`src/rtl/name_sprite_renderer_pkg.sv`:
```
// Shared constants, FSM encoding and address helper for the name banner sprite renderer.
package name_sprite_renderer_pkg;

    localparam int unsigned SPR_W          = 356;
    localparam int unsigned SPR_H          = 12;
    localparam int unsigned ROM_AW         = 13;
    localparam int unsigned ROM_DEPTH      = 4272;
    localparam int unsigned X0             = 142;
    localparam int unsigned Y0             = 60;
    localparam int unsigned COLS_PER_FRAME = 4;
    localparam logic [7:0]  TRANSP_KEY     = 8'h00;

    typedef logic [1:0] state_t;

    localparam state_t ST_IDLE   = 2'd0;
    localparam state_t ST_REVEAL = 2'd1;
    localparam state_t ST_SHOWN  = 2'd2;

    // row * 356 as shift-add: 356 = 256 + 64 + 32 + 4
    function automatic logic [ROM_AW-1:0] row_base(input logic [3:0] row);
        logic [ROM_AW-1:0] r;
        r = {9'd0, row};
        return (r << 4'd8) + (r << 4'd6) + (r << 4'd5) + (r << 4'd2);
    endfunction

endpackage

```
`src/rtl/name_reveal_ctrl.sv`:
```
// Reveal FSM with saturating column counter for the name banner sprite.
module name_reveal_ctrl
    import name_sprite_renderer_pkg::*;
(
    input  logic       i_clk2,
    input  logic       i_rst,
    input  logic       i_start,
    input  logic       i_frame_tick,
    output logic [8:0] reveal_cols,
    output logic       o_done
);

    state_t     state_r;
    logic [8:0] cols_r;
    logic       done_r;
    logic [9:0] sum_s;
    logic [8:0] cols_next_s;

    // Next reveal width, clamped to the sprite width
    always_comb begin
        sum_s = {1'b0, cols_r} + 10'(COLS_PER_FRAME);
        if (sum_s >= 10'(SPR_W)) begin
            cols_next_s = 9'(SPR_W);
        end else begin
            cols_next_s = sum_s[8:0];
        end
    end

    // FSM and counter; a start pulse always wins over a frame tick
    always_ff @(posedge i_clk2) begin
        if (i_rst) begin
            state_r <= ST_IDLE;
            cols_r  <= 9'd0;
            done_r  <= 1'b0;
        end else begin
            case (state_r)
                ST_IDLE: begin
                    if (i_start) begin
                        state_r <= ST_REVEAL;
                        cols_r  <= 9'd0;
                    end
                end
                ST_REVEAL: begin
                    if (i_start) begin
                        cols_r <= 9'd0;
                    end else if (i_frame_tick) begin
                        cols_r <= cols_next_s;
                        if (cols_next_s == 9'(SPR_W)) begin
                            state_r <= ST_SHOWN;
                            done_r  <= 1'b1;
                        end
                    end
                end
                ST_SHOWN: begin
                    if (i_start) begin
                        state_r <= ST_REVEAL;
                        cols_r  <= 9'd0;
                        done_r  <= 1'b0;
                    end
                end
                default: begin
                    state_r <= ST_IDLE;
                    cols_r  <= 9'd0;
                    done_r  <= 1'b0;
                end
            endcase
        end
    end

    assign reveal_cols = cols_r;
    assign o_done      = done_r;

endmodule

```
`src/rtl/name_sprite_renderer.sv`:
```
// Name banner sprite read engine: scan position -> ROM address -> aligned pixel/hit.
// Optional reveal animation enabled by defining NAME_REVEAL_EN.
module name_sprite_renderer
    import name_sprite_renderer_pkg::*;
(
    input  logic              i_clk2,
    input  logic              i_rst,
    input  logic [9:0]        i_x,
    input  logic [9:0]        i_y,
    input  logic              i_de,
    input  logic              i_frame_tick,
    input  logic              i_start,
    output logic [ROM_AW-1:0] o_rom_addr,
    input  logic [7:0]        i_rom_data,
    output logic [7:0]        o_pixel,
    output logic              o_hit,
    output logic              o_done
);

    logic              in_s;
    logic [8:0]        col_s;
    logic [3:0]        row_s;
    logic [8:0]        reveal_cols_s;
    logic              done_s;
    logic [ROM_AW-1:0] addr_r;
    logic              vis_d1_r;
    logic              vis_d2_r;
    logic [7:0]        pixel_r;
    logic              hit_r;

    // Stage A window test and sprite-local coordinates
    always_comb begin
        in_s  = i_de
              && (i_x >= 10'(X0)) && (i_x < 10'(X0 + SPR_W))
              && (i_y >= 10'(Y0)) && (i_y < 10'(Y0 + SPR_H));
        col_s = 9'(i_x - 10'(X0));
        row_s = 4'(i_y - 10'(Y0));
    end

`ifdef NAME_REVEAL_EN
    name_reveal_ctrl u_reveal_ctrl (
        .i_clk2       (i_clk2),
        .i_rst        (i_rst),
        .i_start      (i_start),
        .i_frame_tick (i_frame_tick),
        .reveal_cols  (reveal_cols_s),
        .o_done       (done_s)
    );
`else
    logic shown_r;
    logic unused_tick_s;

    // Without the animation a start pulse shows the whole sprite at once
    always_ff @(posedge i_clk2) begin
        if (i_rst) begin
            shown_r <= 1'b0;
        end else if (i_start) begin
            shown_r <= 1'b1;
        end
    end

    assign reveal_cols_s = shown_r ? 9'(SPR_W) : 9'd0;
    assign done_s        = shown_r;
    assign unused_tick_s = i_frame_tick;
`endif

    // Address/visibility pipeline aligned to the 1-cycle ROM read
    always_ff @(posedge i_clk2) begin
        if (i_rst) begin
            addr_r   <= '0;
            vis_d1_r <= 1'b0;
            vis_d2_r <= 1'b0;
            pixel_r  <= 8'h00;
            hit_r    <= 1'b0;
        end else begin
            if (in_s) begin
                addr_r <= row_base(row_s) + {4'd0, col_s};
            end
            vis_d1_r <= in_s && (col_s < reveal_cols_s);
            vis_d2_r <= vis_d1_r;
            if (vis_d2_r) begin
                pixel_r <= i_rom_data;
                hit_r   <= (i_rom_data != TRANSP_KEY);
            end else begin
                pixel_r <= 8'h00;
                hit_r   <= 1'b0;
            end
        end
    end

    assign o_rom_addr = addr_r;
    assign o_pixel    = pixel_r;
    assign o_hit      = hit_r;
    assign o_done     = done_s;

endmodule

```
`config.mk`:
```
export PLATFORM = ihp-sg13g2
export DESIGN_NAME = name_sprite_renderer
export DESIGN_NICKNAME = d
export VERILOG_FILES = /design/src/rtl/name_sprite_renderer_pkg.sv /design/src/rtl/name_reveal_ctrl.sv /design/src/rtl/name_sprite_renderer.sv
export SDC_FILE = /design/constraint.sdc
export NUM_CORES = 1
export LEC_CHECK = 0
export BUFFER_PORTS_ARGS = -buffer_cell sg13g2_buf_2
export CAP_MARGIN = 5
export CORE_AREA = 24 24 112 136
export CTS_CLUSTER_SIZE = 7
export DETAILED_ROUTE_END_ITERATION = 7
export DIE_AREA = 0 0 136 160
export HOLD_SLACK_MARGIN = 0.03
export PLACE_DENSITY = 0.74
export SLEW_MARGIN = 30
export SYNTH_ARGS = -nofsm -noshare
export SYNTH_HDL_FRONTEND = slang
export SYNTH_SLANG_ARGS = --single-unit
```
`constraint.sdc`:
```
create_clock -name i_clk2 -period 2 [get_ports i_clk2]
set_input_delay 0.1 -clock i_clk2 [delete_from_list [all_inputs] [get_ports i_clk2]]
set_output_delay 0.1 -clock i_clk2 [all_outputs]
set_load 0.02 [all_outputs]
```
==> results.yml, run 1 <==
global_route:
  grt_max_degree: 9
  grt_pass1_wl_mm: 13.45
  grt.total_usage: 0.05333
  grt_overflow: 0
  antenna_found_initial: 0
  grt_pass1_vias: 2218
timing:
  fanout_violations: 0
  tns_ns: 0
  drv_slew: 0
  worst_pin_slew_ns: 0.3508
  hold_viol: 0
  timing.final.crit_share: 0.8403
  min_period_ns: 1.681
  slew_headroom: 0.8601
  finClkSkew_ns: 0.001633
  grt_setup_unrepaired: "false"
  setup_viol: 0
  fmax_mhz: 595.0
  timing.hold.ws_ns: 0.06169
run_status:
  outcome: "finished, final reports clean"
setup_path:
  cp_max_fo: 8
  cp.required_ns: 2.07
  reg2reg_from: "vis_d2_r"
  crit_family: "simple AND/OR/NAND/NOR gates"
  ff2ff_setup_slack_ns: 1.30
  r2r_cells: 3
  crit_buf_inv: 1
  r2r_end: "o_pixel[5]"
  start_kind: "input port"
  crit_path_end_kind: "flop"
  critPathSlowestCell: "nand3_1"
  cpMostUsedCell: "o21ai_1"
  crit_chain: "buf_2 > nand3_1 > nand4_1 > nand4_1 > xnor2_1 > o21ai_1 > o21ai_1 > a21o_2 > and3_1 > o21ai_1 > a21oi_1"
  path_class: "input port to flop"
  critPathLaunch: "i_x[3]"
  crit_arrival_ns: 1.75
  cpPeakStageDelay_ns: 0.32
die:
  die_height_um: 160
  pin_count: 56
  num_rows: 28
  dieArea_mm2: 0.02176
  initial_core_util: 0.4481
  taps: 0
  die_w_um: 136
  core_mm2: 0.009297
power_and_ir_drop:
  p_sw_mw: 0.2644
  swShare: 0.2286
  clockPowerShare: 0.172
  power_frac_comb: 0.243
  ir_worst_vdd_mv: 3.540
  p_leak_nw: 293.0
  internal-power_mw: 0.8919
  p_per_area_mw_per_mm2: 240.2
  design_power_total_mw: 1.157
  seqPwrFrac: 0.585
synth:
  synthSimpleGateAreaFrac: 0.3563
  syn_area_mm2: 0.004166
  synth_area_leaders: "dfrbpq_1 29%, nand2_1 6.4%, a21oi_1 6.3%"
  synth_comb_area_leader: "simple AND/OR/NAND/NOR gates"
  synth-xor-area-share: 0.08711
  synth_cells: 309
  yosysUniqueCellTypes: 39
  synthMuxAreaShare: 0.01307
  synth_top_cell_area_share: 0.2940
  synthFlopType: "dfrbpq_1"
  avgSynthCellArea_um2: 13.48
  synth-seq-area-share: 0.2940
  yosys_warnings: 1
  synth_compound_area_frac: 0.1615
  synth.largest_area_cell: "dfrbpq_1"
  synth_seq_cells: 25
clocking:
  clock_latency_ns: 0.19
  numCtsBuffers: 5
  clockBufferDepth: 2
  htree_levels: 2
  tritoncts: "built"
  postCtsResizedCells: 0
  cts_root_buf: "buf_4"
  path_clk_slew_ns: 0.05
  cts_hold_buf: 0
  cts_sinks: 25
  cts_setup_buffers: 0
hold_path:
  holdCritStartpoint: "i_rom_data[0]"
  hold_path.class: "input port to flop"
  hold_path_end: "o_pixel[0]"
  whs_path_depth: 2
detailed_routing:
  ant_nets: 0
  wl_mm: 8.681
  metal2_length_mm: 4.543
  wl_metal4_um: 361
  wl_per_cell_um: 21.59
  dr_wl_metal3_mm: 3.775
  vias: 2328
  drt-pass1-iter-count: 4
  viasPerCell: 5.791
  drc: 0
  drt-initial-drc-count: 163
layout:
  ff_latch_area_mm2: 0.001225
  postLayoutCoreUtil: 0.5180
  stdcell_area_mm2: 0.004815
  final_cell_mix: "56 x buf_2, 37 x nand2_1, 29 x a21oi_1"
  drive_above_1_share: 0.1766
  fillCellCount: 580
  multi_input_area_mm2: 0.002575
  antenna_cells: 0
  area_growth_syn_to_layout_pct: 15.59
  final_net_count: 434
  final_common_cell: "buf_2"
placement:
  gp_congestion: 0.5599
  post_dp_cell_area_mm2: 0.004727
  io_buffers: 54
  dpl.hpwl_mm: 7.488
job:
  cap_viol_max_count: 0
-- flip-flops by register name, summed over array words and instances (netlist names) --
name	cells
o_rom_addr	13
vis_d2_r	1
o_pixel	8
o_done	1
o_hit	1
vis_d1_r	1
-- per-layer routing --
metal   GRT usage  part of all wire
Metal2     0.1368              0.52
Metal3    0.08155              0.43
Metal4          0             0.042
Metal5          0                 0
-- worst max-delay path by stage --
stage / to / cells past startpoint
2_1_floorplan: o_rom_addr[11] / 11
3_3_place_gp: o_rom_addr[10] / 11
3_5_place_dp: o_rom_addr[10] / 11
4_1_cts: o_rom_addr[10] / 11
5_1_grt: o_rom_addr[12] / 11
6_report: o_rom_addr[10] / 11
-- worst reg2reg max path: cells and delay by family, from the launching register on --
kind | cells | stage delay, ns
buf+inv | 1 | 0.16
flops | 1 | 0.18
simple gates | 2 | 0.24
-- metrics by stage --
stage,std cells,worst slack [ns]
floorplan,333,0.4325
global placement,394,0.1694
detailed placement,394,0.1145
CTS,402,0.3189
global route,402,0.1280
finish,402,0.3193
-- logic make-up (layout without fill, tap and decap cells) --
group,count (synthesis),in the layout
buffers and inverters,30,99
flip-flops,25,25
XOR/XNOR,25,25
other,1,25
multiplexers,3,3
AO/OA/AOI/OAI,66,66
AND/OR/NAND/NOR,159,159
-- cell usage after synthesis, types with 2 or more instances --
master    number
nor2_1        26
a21oi_2        2
a21o_1         7
inv_1          9
and2_1        16
a22oi_1        6
nand3_1       12
or4_1          3
nand3b_1       3
and3_1        10
nand2b_1       4
buf_1          7
xnor2_1       18
nor2b_1        6
nand2_1       37
buf_2          4
buf_4          2
nor4_1         7
o21ai_1       17
buf_8          6
a221oi_1       4
nor4_2         2
dfrbpq_1      25
mux2_1         3
nor3_1         9
a21oi_1       29
or2_1          5
xor2_1         7
nand4_1       13
-- power by group through the flow --
stage | clock [mW] | combinational, mW | sequential, mW
after global routing | 0.224 | 0.313 | 0.676
final | 0.199 | 0.281 | 0.677
after detailed placement | 0 | 0.278 | 0.686
after floorplan | 0 | 0.221 | 0.686
after CTS | 0.205 | 0.279 | 0.676
after global placement | 0 | 0.272 | 0.686
-- cell type report --
cell class,count,share of cell area
Timing Repair Buffer,81,0.1432
Tie cell,25,0.03768
Multi-Input combinational cell,253,0.5347
Clock inverter,3,0.003391
Inverter,10,0.01168
Clock buffer,5,0.01507
Sequential cell,25,0.2543
Note: power is estimated with default switching activity, not from simulation.
==> run 2: changes to the inputs <==
--- a/config.mk
+++ b/config.mk
@@ -12,7 +12,7 @@
 export DETAILED_ROUTE_END_ITERATION = 7
 export DIE_AREA = 0 0 136 160
 export HOLD_SLACK_MARGIN = 0.03
-export PLACE_DENSITY = 0.74
+export PLACE_DENSITY = 0.76
 export SLEW_MARGIN = 30
 export SYNTH_ARGS = -nofsm -noshare
 export SYNTH_HDL_FRONTEND = slang
==> constraint.sdc (replaced) <==
create_clock -name i_clk2 -period 1.5 [get_ports i_clk2]
set_input_delay 0.075 -clock i_clk2 [delete_from_list [all_inputs] [get_ports i_clk2]]
set_output_delay 0.075 -clock i_clk2 [all_outputs]
set_load 0.02 [all_outputs]
==> results.yml, run 2 (synthesis gave the netlist of run 1 again) <==
run_status:
  outcome: "finished, final reports clean"
global_route:
  grt_overflow: 0
  antenna_found_initial: 0
  grt_pass1_vias: 2531
  grt_max_degree: 9
  grt.total_usage: 0.06054
  grt_pass1_wl_mm: 15.56
timing:
  fanout_violations: 0
  setup_viol: 0
  grt_setup_unrepaired: "true"
  finClkSkew_ns: 0.001208
  slew_headroom: 0.9045
  drv_slew: 0
  fmax_mhz: 680.6
  hold_viol: 0
  worst_pin_slew_ns: 0.2395
  timing.final.crit_share: 0.9796
  min_period_ns: 1.469
die:
  pin_count: 56
  die_w_um: 136
  die_height_um: 160
  core_mm2: 0.009297
  initial_core_util: 0.4481
  dieArea_mm2: 0.02176
  taps: 0
  num_rows: 28
clocking:
  cts_root_buf: "buf_4"
  clockBufferDepth: 2
  cts_sinks: 25
  numCtsBuffers: 5
  tritoncts: "built"
  path_clk_slew_ns: 0.04
  clock_latency_ns: 0.19
  htree_levels: 2
setup_path:
  critPathSlowestCell: "or4_1"
  cp_max_fo: 3
  crit_buf_inv: 2
  crit_arrival_ns: 1.53
  crit_path_end_kind: "flop"
  cpPeakStageDelay_ns: 0.23
  cp.depth: 12
  cpMostUsedCell: "nand4_1"
  path_class: "input port to flop"
  crit_chain: "buf_16 > or4_1 > o21ai_1 > buf_1 > nand3_1 > and3_1 > nor3_1 > nand4_1 > nand4_1 > a21oi_2 > nand3b_1 > a21oi_1"
  cp.required_ns: 1.56
  crit_family: "simple AND/OR/NAND/NOR gates"
  start_kind: "input port"
  r2r_cells: 3
layout:
  fillCellCount: 527
  area_growth_syn_to_layout_pct: 37.41
  drive_above_1_share: 0.2153
  antenna_cells: 0
  final_net_count: 515
  multi_input_area_mm2: 0.002611
  final_common_cell: "buf_1"
  stdcell_area_mm2: 0.005724
  ff_latch_area_mm2: 0.001225
  stdcell_count: 483
  postLayoutCoreUtil: 0.6157
  largest_reg_flops: 13
  final_cell_mix: "79 x buf_1, 64 x buf_2, 37 x nand2_1"
placement:
  post_dp_cell_area_mm2: 0.005338
  io_buffers: 54
  dpl.hpwl_mm: 8.346
  dp.cells: 461
  gp_congestion: 0.5175
detailed_routing:
  wl_per_cell_um: 20.91
  wl_mm: 10.10
  ant_nets: 0
  viasPerCell: 5.578
  vias: 2694
  drt-pass1-iter-count: 5
  drc: 0
  drt-initial-drc-count: 172
power_and_ir_drop:
  ir_worst_vdd_mv: 3.634
  p_per_area_mw_per_mm2: 291.5
  p_leak_nw: 254.9
  design_power_total_mw: 1.669
hold_path:
  hold_path.class: "input port to flop"
  whs_path_depth: 2
job:
  cap_viol_max_count: 0
run 2: changes by cell type in the layout (fill, tap and decap cells not counted), moves of 2 or more:
cell,before,now
buf_4,5,11
a21oi_2,2,4
buf_2,56,64
buf_8,0,11
buf_1,25,79
nor2_2,0,2
a21oi_1,29,27
nor2_1,26,24
run 2: metal layers:
layer	track usage	wire length, um
Metal2	0.1623	5452
Metal5	0	0
Metal3	0.08689	4113
Metal4	0	535
run 2: final cells by class:
class,instances,area share
Multi-Input combinational cell,253,0.4561
Timing Repair Buffer,162,0.2729
Sequential cell,25,0.2139
Tie cell,25,0.03170
Clock buffer,5,0.01268
Inverter,10,0.009826
Clock inverter,3,0.002853
run 2: path summary, 6_finish.rpt:
| path | endpoint | startpoint | slack (ns) |
|---|---|---|---|
| hold reg to reg | vis_d2_r | vis_d1_r | 0.26 |
| setup / recovery | o_rom_addr[12] | i_x[4] | 0.03 |
| setup reg to reg | o_pixel[6] | vis_d2_r | 0.81 |
| hold / removal | o_pixel[1] | i_rom_data[1] | 0.04 |
run 2: metrics by stage:
stage / setup WS (ns) / hold slack, ns / TNS, ns
after CTS: 0.01018 / 0.03306 / 0
after detailed placement: -0.1883 / 0.2366 / -0.7865
after global placement: -0.1255 / 0.2351 / -0.4066
after floorplan: 0.01939 / 0.1615 / 0
final: 0.03065 / 0.03928 / 0
after global routing: -0.09864 / 0.02806 / -0.3046
run 2: power breakdown:
group | switching (mW) | internal (mW)
Sequential | 0.00111 | 0.901
Clock | 0.135 | 0.129
Combinational | 0.254 | 0.248
run 2: worst reg2reg max path: cells and delay by family, from the launching register on:
kind / cells / stage delay [ns]
simple gates: 2 / 0.24
buf+inv: 1 / 0.16
flops: 1 / 0.17
run 2: repair_timing:
item	CTS	global route
endpoints found under the hold margin	0	1
endpoints found under the setup margin	0	5
resized for setup	0	23
setup buffers	0	13
hold buffers	0	1
